### src/rtl/settings_seq_pkg.sv
// Shared types and constants for the settings frame sequencer.
package settings_seq_pkg;

  localparam int FRAME_LEN = 5;
  localparam int ADDR_W    = 3;

  localparam logic [7:0] CMD_MAX_ROW  = 8'd1;
  localparam logic [7:0] CMD_MAX_COL  = 8'd2;
  localparam logic [7:0] CMD_DATA_MIN = 8'd3;
  localparam logic [7:0] CMD_DATA_MAX = 8'd4;

  typedef enum logic [2:0] {
    ST_IDLE    = 3'd0,
    ST_COLLECT = 3'd1,
    ST_START   = 3'd2,
    ST_WAIT    = 3'd3,
    ST_RECOVER = 3'd4,
    ST_REPORT  = 3'd5
  } seq_state_e;

  typedef enum logic [1:0] {
    STAT_OK          = 2'd0,
    STAT_HDL_ERR     = 2'd1,
    STAT_TIMEOUT     = 2'd2,
    STAT_FRAME_ABORT = 2'd3
  } status_code_e;

  function automatic int max3(input int a, input int b, input int c);
    int m;
    m = (a > b) ? a : b;
    return (m > c) ? m : c;
  endfunction

  function automatic logic [15:0] sat_inc(input logic [15:0] v);
    return (v == 16'hFFFF) ? v : v + 16'd1;
  endfunction

endpackage

### src/rtl/settings_seq_timer.sv
// Loadable down-counter with a zero flag; holds at zero once it gets there.
module settings_seq_timer #(
  parameter int W = 16
) (
  input  logic         clk,
  input  logic         rst,
  input  logic         load,
  input  logic [W-1:0] load_val,
  input  logic         dec,
  output logic         zero
);

  logic [W-1:0] count_q;

  always_ff @(posedge clk or posedge rst) begin
    if (rst) begin
      count_q <= '0;
    end else if (load) begin
      count_q <= load_val;
    end else if (dec && (count_q != '0)) begin
      count_q <= count_q - 1'b1;
    end
  end

  assign zero = (count_q == '0);

endmodule

### src/rtl/settings_cmd_sequencer.sv
// Frame collector and start/wait/recover controller for settings_data_handler.
// Optional inter-byte gap abort: define SETTINGS_SEQ_FRAME_TIMEOUT_EN.
module settings_cmd_sequencer
  import settings_seq_pkg::*;
#(
  parameter int WAIT_TIMEOUT     = 64,
  parameter int RECOVER_CYCLES   = 4,
  parameter int FRAME_GAP_CYCLES = 1024
) (
  input  logic              clk,
  input  logic              rst,
  input  logic [7:0]        rx_data,
  input  logic              rx_valid,
  output logic              rx_ready,
  output logic              buf_wr_en,
  output logic [ADDR_W-1:0] buf_wr_addr,
  output logic [7:0]        buf_wr_data,
  output logic              hdl_start,
  input  logic              hdl_busy,
  input  logic              hdl_done,
  input  logic              hdl_error,
  output logic              hdl_rst_n,
  output logic              status_valid,
  output logic [1:0]        status_code,
  output logic [15:0]       ok_count,
  output logic [15:0]       err_count,
  output seq_state_e        state_dbg
);

  localparam int TIMER_W = $clog2(max3(WAIT_TIMEOUT, RECOVER_CYCLES, FRAME_GAP_CYCLES) + 1);

  // Handshake: a byte transfers on a cycle where rx_valid and rx_ready are both high;
  // rx_ready is registered and never depends combinationally on rx_valid.
  seq_state_e        state_q, state_d;
  logic [ADDR_W-1:0] idx_q, idx_d;
  status_code_e      code_q, code_d;
  logic              stale_q, stale_d;
  logic              release_q, release_d;
  logic              alive_q;
  logic              rx_ready_q;
  logic [15:0]       ok_q, err_q;

  logic               accept;
  logic               tmr_load, tmr_dec, tmr_zero;
  logic [TIMER_W-1:0] tmr_val;

  assign accept = rx_valid & rx_ready_q;

  settings_seq_timer #(.W(TIMER_W)) u_timer (
    .clk      (clk),
    .rst      (rst),
    .load     (tmr_load),
    .load_val (tmr_val),
    .dec      (tmr_dec),
    .zero     (tmr_zero)
  );

  always_comb begin
    state_d   = state_q;
    idx_d     = idx_q;
    code_d    = code_q;
    stale_d   = stale_q;
    release_d = release_q;
    tmr_load  = 1'b0;
    tmr_dec   = 1'b0;
    tmr_val   = '0;
    case (state_q)
      ST_IDLE: begin
        // A byte already handshaken takes priority over a stale handler error.
        if (accept) begin
          idx_d   = ADDR_W'(1);
          state_d = ST_COLLECT;
`ifdef SETTINGS_SEQ_FRAME_TIMEOUT_EN
          tmr_load = 1'b1;
          tmr_val  = TIMER_W'(FRAME_GAP_CYCLES - 1);
`endif
        end else if (hdl_error && alive_q) begin
          stale_d   = 1'b1;
          release_d = 1'b0;
          state_d   = ST_RECOVER;
          tmr_load  = 1'b1;
          tmr_val   = TIMER_W'(RECOVER_CYCLES - 1);
        end
      end
      ST_COLLECT: begin
        if (accept) begin
`ifdef SETTINGS_SEQ_FRAME_TIMEOUT_EN
          tmr_load = 1'b1;
          tmr_val  = TIMER_W'(FRAME_GAP_CYCLES - 1);
`endif
          if (idx_q == ADDR_W'(FRAME_LEN - 1)) begin
            idx_d   = '0;
            state_d = ST_START;
          end else begin
            idx_d = idx_q + 1'b1;
          end
        end
`ifdef SETTINGS_SEQ_FRAME_TIMEOUT_EN
        else if (tmr_zero) begin
          idx_d   = '0;
          code_d  = STAT_FRAME_ABORT;
          state_d = ST_REPORT;
        end else begin
          tmr_dec = 1'b1;
        end
`endif
      end
      ST_START: begin
        if (!hdl_busy) begin
          state_d  = ST_WAIT;
          tmr_load = 1'b1;
          tmr_val  = TIMER_W'(WAIT_TIMEOUT - 1);
        end
      end
      ST_WAIT: begin
        if (hdl_error || (tmr_zero && !hdl_done)) begin
          code_d    = hdl_error ? STAT_HDL_ERR : STAT_TIMEOUT;
          stale_d   = 1'b0;
          release_d = 1'b0;
          state_d   = ST_RECOVER;
          tmr_load  = 1'b1;
          tmr_val   = TIMER_W'(RECOVER_CYCLES - 1);
        end else if (hdl_done) begin
          code_d  = STAT_OK;
          state_d = ST_REPORT;
        end else begin
          tmr_dec = 1'b1;
        end
      end
      ST_RECOVER: begin
        // Hold the handler in reset, then give it one released cycle before moving on.
        if (release_q) begin
          release_d = 1'b0;
          stale_d   = 1'b0;
          state_d   = stale_q ? ST_IDLE : ST_REPORT;
        end else if (tmr_zero) begin
          release_d = 1'b1;
        end else begin
          tmr_dec = 1'b1;
        end
      end
      ST_REPORT: state_d = ST_IDLE;
      default:   state_d = ST_IDLE;
    endcase
  end

  always_ff @(posedge clk or posedge rst) begin
    if (rst) begin
      state_q    <= ST_IDLE;
      idx_q      <= '0;
      code_q     <= STAT_OK;
      stale_q    <= 1'b0;
      release_q  <= 1'b0;
      alive_q    <= 1'b0;
      rx_ready_q <= 1'b0;
      ok_q       <= '0;
      err_q      <= '0;
    end else begin
      state_q    <= state_d;
      idx_q      <= idx_d;
      code_q     <= code_d;
      stale_q    <= stale_d;
      release_q  <= release_d;
      alive_q    <= 1'b1;
      rx_ready_q <= (state_d == ST_IDLE) || (state_d == ST_COLLECT);
      if (state_q == ST_REPORT) begin
        if (code_q == STAT_OK) ok_q <= sat_inc(ok_q);
        else                   err_q <= sat_inc(err_q);
      end
    end
  end

  assign rx_ready     = rx_ready_q;
  assign buf_wr_en    = accept;
  assign buf_wr_addr  = accept ? idx_q : '0;
  assign buf_wr_data  = accept ? rx_data : 8'h00;
  assign hdl_start    = (state_q == ST_START) && !hdl_busy;
  assign hdl_rst_n    = alive_q && !((state_q == ST_RECOVER) && !release_q);
  assign status_valid = (state_q == ST_REPORT);
  assign status_code  = code_q;
  assign ok_count     = ok_q;
  assign err_count    = err_q;
  assign state_dbg    = state_q;

endmodule
### config.mk
export PLATFORM = asap7
export DESIGN_NAME = settings_cmd_sequencer
export DESIGN_NICKNAME = d
export VERILOG_FILES = /design/src/rtl/settings_seq_pkg.sv /design/src/rtl/settings_seq_timer.sv /design/src/rtl/settings_cmd_sequencer.sv
export SDC_FILE = /design/constraint.sdc
export NUM_CORES = 1
export LEC_CHECK = 0
export ABC_AREA = 1
export BUFFER_PORTS_ARGS = -buffer_cell BUFx2_ASAP7_75t_R
export CORE_UTILIZATION = 50
export CORNER = BC
export CTS_CLUSTER_SIZE = 24
export DETAILED_ROUTE_END_ITERATION = 8
export PLACE_DENSITY = 0.82
export SYNTH_ARGS = -nofsm -noshare
export SYNTH_HDL_FRONTEND = slang
export SYNTH_HIERARCHICAL = 1
export SYNTH_MINIMUM_KEEP_SIZE = 0
export SYNTH_SLANG_ARGS = --single-unit
### constraint.sdc
# times in ps, capacitances in fF
create_clock -name clk -period 470 [get_ports clk]
set_input_delay 94 -clock clk [delete_from_list [all_inputs] [get_ports clk]]
set_output_delay 94 -clock clk [all_outputs]
set_load 10 [all_outputs]
* Word-level counts from Yosys, hierarchy flattened
Cells that the tools add are included.
Word-level totals: register bits 55, bits of input ports 14, output and inout bits 53, word-level logic and storage cells 106
Operators by class: add/sub/neg operators 4, equal/unequal tests 15, mux-type cells 46, bitwise operators 4, reductions and logical operators 27
Operator list (count):
- $mux 3 | 13
- $add 16x1->16 const B | 2
- $eq 16x16->1 const B | 2
- $mux 11 | 2
- $pmux 6 s3 | 1
- $mux 1 | 16
- $pmux 3 s5 | 1
- $mux 2 | 6
- $ne 2x2->1 const B | 6
- $logic_not 11->1 | 1
- $reduce_bool 11->1 | 1
- $sub 11x1->11 const B | 1
- $eq 3x3->1 const B | 3
- $pmux 1 s3 | 3
- $reduce_and 3->1 | 3
- $mux 8 | 1
- $eq 3x1->1 const B | 2
- $eq 3x2->1 const B | 2
- $logic_and 1x1->1 | 6
- $logic_not 3->1 | 2
- $mux 6 | 1
- $pmux 3 s2 | 1
- $reduce_bool 2->1 | 3
- $reduce_and 5->1 | 1
- 10 further kinds | 16

* Logic depth before layout (Yosys ltp)
Gate-level depths: netlist of run 1.
depth in word-level cells 8, mapped depth 13, mapped depth without buffers 12

* Hierarchy
Netlist of run 1, hierarchy kept.
By module, submodules not included:
- settings_cmd_sequencer | instances 1, cells each 326, area an instance 43.055 um2, seq. area each 16.680 um2
- settings_seq_timer | instances 1, cells each 110, area an instance 13.938 um2, seq. area each 4.170 um2

* Worst setup path before layout of run 1
OpenSTA, ideal clock, no wires.
path kind input to register, start point input rx_valid, end point register u_timer.count_q[5], setup time 15.1 ps, arrival time 269.6 ps, data required time 454.9 ps, path slack 185.3 ps, stages on the path 8, path buffers 2, path through AND2x2 OR4x1 NAND3x1 BUFx2 BUFx2 NOR2x1 AO21x1 OAI21x1
Between the ends: longest elaborated chain between the ends 4, elaborated cells between the ends (all ways) 5, classes of those cells mux (3); bitwise (1); reduce/logical (1)
Ends and longest elaborated chain:
- from (decl) | line settings_cmd_sequencer.sv:13 | input logic rx_valid,
- $and 1x1->1 (*) | line settings_cmd_sequencer.sv:47 | assign accept = rx_valid & rx_ready_q;
- $mux 1 (*) | line settings_cmd_sequencer.sv:70 | if (accept) begin
- $pmux 1 s3 (*) | line settings_cmd_sequencer.sv:67 | case (state_q)
- net tmr_load | line settings_cmd_sequencer.sv:44 | logic tmr_load, tmr_dec, tmr_zero;
- $mux 11 or $reduce_bool 2->1 (tied branches)
- to (signal assigned) | line settings_seq_timer.sv:19 | count_q <= load_val;
- to (signal assigned) | line settings_seq_timer.sv:21 | count_q <= count_q - 1'b1;
- to (decl) | line settings_seq_timer.sv:13 | logic [W-1:0] count_q;
The timed path passes the listed nets; every way through them passes the cells marked *. A chain may end at the register's enable or synchronous reset.

* Worst setup path after layout of run 1
start point register u_timer.count_q[0], end point register u_timer.count_q[1]
Between the ends: elaborated cells between the ends (all ways) 17, classes of those cells add/sub (1); mux (10); reduce/logical (6)
RTL lines:
- $logic_not 11->1 (*) | line settings_seq_timer.sv:25 | assign zero = (count_q == '0);
- net tmr_zero | line settings_cmd_sequencer.sv:44
- $logic_and 1x1->1 (*) | line settings_cmd_sequencer.sv:116 | if (hdl_error || (tmr_zero && !hdl_done)) begin
- $logic_or 1x1->1 (*) | line settings_cmd_sequencer.sv:116
- $mux 1 (*) | line settings_cmd_sequencer.sv:116
- $pmux 1 s3 (*) | line settings_cmd_sequencer.sv:67
- net tmr_load | line settings_cmd_sequencer.sv:44
- $mux 11 or $reduce_bool 2->1 (tied branches)
The timed path passes the listed nets; every way through them passes the cells marked *. The select of a mux whose other input is x is not followed.

==> flow_summary.yaml, run 1 <==
min_path:
  whs_path_depth: 1
  worstHoldStart: "u_timer/count_q[10]$_DFFE_PP0P_"
  hold_class: "register to register"
sta:
  final.period_utilization_pct: 72.0
  min_period_ps: 338
  drv_slew: 0
  worst_clock_skew_ps: 3.33
  holdWs_ps: 41.1
  setup_violations: 0
  relSlewSlack_pct: 63.1
  worst_slack_ps: 132
  hold_violations: 0
  clock.fmax_mhz: 2950
  worst_pin_slew_ps: 118
  grt_setup_unrepaired: "false"
  tns_ps: 0
pwr:
  p_leak_nw: 34.0
  ir_drop_mv: 4.46
  power_mw: 0.797
  power_density_mw_per_mm2: 12000
grt:
  grt_use_total_pct: 7.47
  grt_max_degree: 45
  grt_pass1_vias: 3719
  overflow: 0
  grt_pass1_wl_mm: 1.63
setup_path:
  cp_max_fo: 18
  worstSetupPathType: "register to register"
  r2r-start: "u_timer/count_q[0]$_DFFE_PP0P_"
  r2r_end: "u_timer/count_q[1]$_DFFE_PP0P_"
  r2r_cells: 13
  startpoint_type: "register"
  arrival_ps: 370
  endpoint_kind: "register"
  cp.required_ps: 501
  r2r_slack_ps: 132
  cp-endpoint: "u_timer/count_q[1]$_DFFE_PP0P_"
  setup.worst_path.start: "u_timer/count_q[0]$_DFFE_PP0P_"
finish:
  final_common_cell: "INVx1"
  register_area_sq_um: 20.8
  mostFrequentLayoutCells: "73 x INVx1, 67 x BUFx2, 56 x NAND2x1, 56 x TIEHIx1, 55 x DFFASRHQNx1"
  drive_above_1_share_pct: 28.2
  fill_cells: 607
  final_nets: 573
  antenna_cells: 0
  syn2layout_area_growth_pct: 16.8
  multi_input_area_sq_um: 31.1
clock_network:
  cts_setup_buffers: 0
  cts.htree.levels: 2
  cts_sinks: 55
  tritoncts: "done"
  root_buffer: "BUFx4"
  numCtsBuffers: 5
  cts_resized: 0
  clock_latency_ps: 45
  hold_buffers: 0
  clk_path_buf_depth: 2
  path_clk_slew_ps: 24
logic_synthesis:
  yosys_warnings: 33
  synth_area_per_cell_sq_um: 0.131
  synth_area_sq_um: 57.0
  synth_area_leaders: "DFFASRHQNx1 37%, NAND2x1 8.6%, NOR2x1 7.4%"
  synthArstFlopShare_pct: 100
  synth_seq_area_share_pct: 36.6
  yosysTopAreaCell: "DFFASRHQNx1"
  synthFlopType: "DFFASRHQNx1"
  yosysTopAreaCellShare_pct: 36.6
  synth_cell_types: 33
  synth-seq-cells: 55
  syn_inst: 436
drt:
  route.detailed.drc: 0
  via_per_inst: 5.98
  routed_wl_um: 964
  vias: 3818
  ant_nets: 0
  firstDrtPassIters: 3
  wl_per_cell_um: 1.51
  drt-initial-drc-count: 44
die:
  ios: 67
  num_rows: 39
  die_area_sq_um: 161
  core_sq_um: 112
  start_util_pct: 50.9
  die_y_um: 12.7
  die_w_um: 12.7
place:
  port-buffer-count: 66
  gp_congestion: 0.525
  place_ws_ps: 133
  dp_hpwl_um: 767
run_status:
  outcome: "finished, final reports clean"
flow_run:
  cap_violations: 0
## cell usage after synthesis (all sizes together) (2+ instances only)
library cell,number
TIEHI,2
NAND3,14
AOI21,20
AND2,22
NOR3,5
INV,81
NOR2,52
AO21,17
AND3,17
DFFASRHQN,55
BUF,10
AO22,2
OA21,10
XOR2,26
NAND2,67
OR2,2
OAI21,27
## metrics by stage
step / std cells / utilization, % / cell area, sq um
after floorplan: 494 / - / 59.5
after global placement: 630 / 58.6 / 65.7
after detailed placement: 630 / 58.6 / 65.7
after CTS: 638 / 59.4 / 66.6
after global routing: 638 / 59.4 / 66.6
final: 638 / 59.4 / 66.6
## power by group
| group | internal, mW | switching [mW] |
|---|---|---|
| clock network | 0.0442 | 0.0573 |
| logic | 0.168 | 0.294 |
| registers | 0.183 | 0.0502 |
## cells by family (layout without fill, tap and decap cells)
family / count (synthesis) / after routing / synth area share [%]
other cells: 3 / 61 / 0.230
simple gates: 183 / 183 / 32.3
compound gates: 78 / 78 / 15.0
buf+inv: 91 / 157 / 8.54
flops: 55 / 55 / 36.6
xor+xnor: 26 / 26 / 7.34
## state kept, by name, indices dropped and copies added (netlist names)
register         flops
u_timer/count_q     11
rx_ready             1
release_q            1
status_code          2
idx_q                3
alive_q              1
stale_q              1
state_dbg            3
ok_count            16
err_count           16
## area by class of cell
class / count / area share [%]
clock buffers: 7 / 1.23
repair buffers: 68 / 7.49
well taps: 78 / 3.42
clock inverters: 1 / 0.131
inverters: 81 / 5.61
flip-flops and latches: 55 / 31.3
tie cells: 61 / 4.01
multi-input cells: 287 / 46.8
## critical path, cell delays in order (launching register included)
cell	delay [ps]
DFFASRHQNx1	61
NAND2x2	22
NOR2x2	22
NAND3x1	18
INVx1	16
AO21x1	22
NAND2x1	20
NAND3x1	10
BUFx3	27
INVx1	47
OA21x2	25
AO21x1	13
NAND2x1	9
OAI21x1	8
## routing by layer
layer  share of wire [%]  wire, um  global-route usage (%)
M4                   7.5        72                    2.09
M5                   3.5        34                    2.23
M3                    53       510                    16.2
M2                    36       346                    15.8
M7                     0         0                       0
M6                     0         0                       0
## worst min-delay path by stage
stage	end
final	u_timer/count_q[10]$_DFFE_PP0P_
after global routing	u_timer/count_q[10]$_DFFE_PP0P_
after CTS	u_timer/count_q[10]$_DFFE_PP0P_
after detailed placement	u_timer/count_q[10]$_DFFE_PP0P_
after global placement	u_timer/count_q[10]$_DFFE_PP0P_
after floorplan	u_timer/count_q[10]$_DFFE_PP0P_
Power figures use the tool's default switching activity.
==> inputs of run 2 (changes only) <==
- PLACE_DENSITY: 0.82 -> 0.85
- clock period: 470 -> 280 ps (I/O delays scaled with it)
==> run 2 against run 1 <==
  * Via count increased by 1.5%
  * Global-route usage increased by 0.24 points
  * Power increased by 72%
  * Utilization increased by 1.2 points
  * Final cell count increased by 2.4%
  * Sequential share of layout area decreased by 0.61 points
  * Wire length increased by 0.93%
  * Register-to-register slack got worse by 120 ps
  * Sequential power increased by 64%
  * Combinational power increased by 78%
  * Die area unchanged
  * Largest power group unchanged
  * Highest routed layer unchanged
==> flow_summary.yaml, run 2 (synthesis results as in run 1) <==
run_status:
  outcome: "finished, final reports clean"
setup_path:
  r2r_cells: 12
  cpMaxStageDelayCell: "DFFASRHQNx1"
  cp.required_ps: 224
  cp_common_cell: "INVx1"
  arrival_ps: 215
  r2r-start: "u_timer/count_q[6]$_DFFE_PP0P_"
  setup.worst_path.start: "state_dbg[1]$_DFF_PP0_"
  cp_max_fo: 6
  cp_num_cells: 5
  crit_buf_inv: 3
  cp-endpoint: "hdl_start"
  r2r_end: "u_timer/count_q[0]$_DFFE_PP0P_"
  crit_path_max_incr_delay_ps: 57
  endpoint_kind: "primary output"
  critPathTopFamily: "buffers and inverters"
  worstSetupPathType: "register to primary output"
  r2r_slack_ps: 13
  path_cells: "INVx1 -> AND3x1 -> NAND2x1 -> INVx1 -> BUFx2"
  startpoint_type: "register"
die:
  start_util_pct: 50.9
  ios: 67
  num_rows: 39
  core_sq_um: 112
  die_area_sq_um: 161
  die_y_um: 12.7
  die_w_um: 12.7
drt:
  via_per_inst: 5.93
  route.detailed.drc: 0
  routed_wl_um: 973
  wl_per_cell_um: 1.49
  ant_nets: 0
  drt-initial-drc-count: 91
  vias: 3875
  firstDrtPassIters: 3
pwr:
  p_leak_nw: 35.7
  power_frac_clock_pct: 12.0
  p_seq_share_pct: 27.9
  power_mw: 1.37
  swShare_pct: 50.1
  power_density_mw_per_mm2: 20200
  ir_drop_mv: 6.53
  internal-power_mw: 0.684
  power.switching_mw: 0.686
  comb_power_share_pct: 60.1
sta:
  drv_slew: 0
  worst_clock_skew_ps: 4.29
  worst_pin_slew_ps: 110
  min_period_ps: 271
  grt_setup_unrepaired: "false"
  holdWs_ps: 24.7
  hold_violations: 0
  final.period_utilization_pct: 96.7
  tns_ps: 0
  relSlewSlack_pct: 65.7
  setup_violations: 0
  clock.fmax_mhz: 3690
finish:
  fill_cells: 592
  final_cells: 653
  final_common_cell: "INVx1"
  fin_util_pct: 60.6
  syn2layout_area_growth_pct: 19.1
  drive_above_1_share_pct: 30.4
  final_nets: 588
  mostFrequentLayoutCells: "71 x INVx1, 66 x BUFx2, 56 x NAND2x1, 56 x TIEHIx1, 55 x DFFASRHQNx1"
  antenna_cells: 0
place:
  port-buffer-count: 66
  gp_congestion: 0.526
  dp_hpwl_um: 807
  dp_cells: 642
clock_network:
  hold_buffers: 0
  cts_sinks: 55
  path_clk_slew_ps: 24
  clock_latency_ps: 45
  root_buffer: "BUFx4"
  clk_path_buf_depth: 2
  numCtsBuffers: 5
  tritoncts: "done"
  cts.htree.levels: 2
grt:
  grt_pass1_wl_mm: 1.69
  grt_use_total_pct: 7.71
  grt_max_degree: 19
  overflow: 0
  grt_pass1_vias: 3860
min_path:
  hold_class: "primary input to async pin"
flow_run:
  cap_violations: 0
run 2: cell types whose count changed in the layout (fill, tap and decap cells not counted), sizes merged:
cell	previous run	this run
INV	82	83
BUF	75	89
run 2: final cells by class:
cell class	count	area [sq um]	area share (%)
tap	78	2.27	3.35
tie	61	2.67	3.93
timing repair buffer	83	6.30	9.28
clock buffer	6	0.685	1.01
clock inverter	2	0.190	0.279
sequential	55	20.8	30.7
inverter	81	3.76	5.54
multi-input combinational	287	31.1	45.9
run 2: metal layers:
metal | up-vias | wire length (um) | track usage [%]
M7 | - | 0 | 0
M6 | 0 | 0 | 0
M5 | 0 | 25 | 1.29
M4 | 44 | 70 | 1.94
M3 | 178 | 517 | 17.0
M2 | 2101 | 360 | 17.1
M1 | 1552 | - | -
run 2: how the worst min path moves through the flow:
stage,start,end,cells after the start
4_1_cts,rst,u_timer/count_q[0]$_DFFE_PP0P_,2
5_1_grt,rst,u_timer/count_q[0]$_DFFE_PP0P_,2
2_1_floorplan,u_timer/count_q[10]$_DFFE_PP0P_,u_timer/count_q[10]$_DFFE_PP0P_,1
3_5_place_dp,u_timer/count_q[10]$_DFFE_PP0P_,u_timer/count_q[10]$_DFFE_PP0P_,1
3_3_place_gp,u_timer/count_q[10]$_DFFE_PP0P_,u_timer/count_q[10]$_DFFE_PP0P_,1
6_report,rst,u_timer/count_q[0]$_DFFE_PP0P_,2
run 2: worst register-to-register path, stage by stage (launching register included):
cell	delay, ps
DFFASRHQNx1	53
NAND2x1	24
NOR2x2	16
NAND3x1	20
INVx2	12
AO21x1	21
NAND2x1	18
NAND3x1	15
BUFx3	27
AND2x2	22
AO21x1	17
NAND2x1	12
OAI21x1	9
run 2: what timing repair did:
item                                    in CTS  in global routing
resized for setup                            0                  1
setup buffers                                0                  3
endpoints found under the setup margin       0                  7
run 2: through the flow:
step           worst slack [ps]  cell area (sq um)
6_report                   9.23               67.9
5_1_grt                    1.85               67.9
4_1_cts                    3.27               67.6
3_5_place_dp               4.46               66.7
3_3_place_gp               9.94               66.7
2_1_floorplan              1.64               59.6
run 2: power by group through the flow:
stage,registers [mW],logic [mW],clock network (mW)
5_1_grt,0.388,0.858,0.174
2_1_floorplan,0.386,0.715,0
4_1_cts,0.382,0.816,0.166
3_5_place_dp,0.390,0.813,0
3_3_place_gp,0.388,0.802,0
6_report,0.382,0.823,0.164
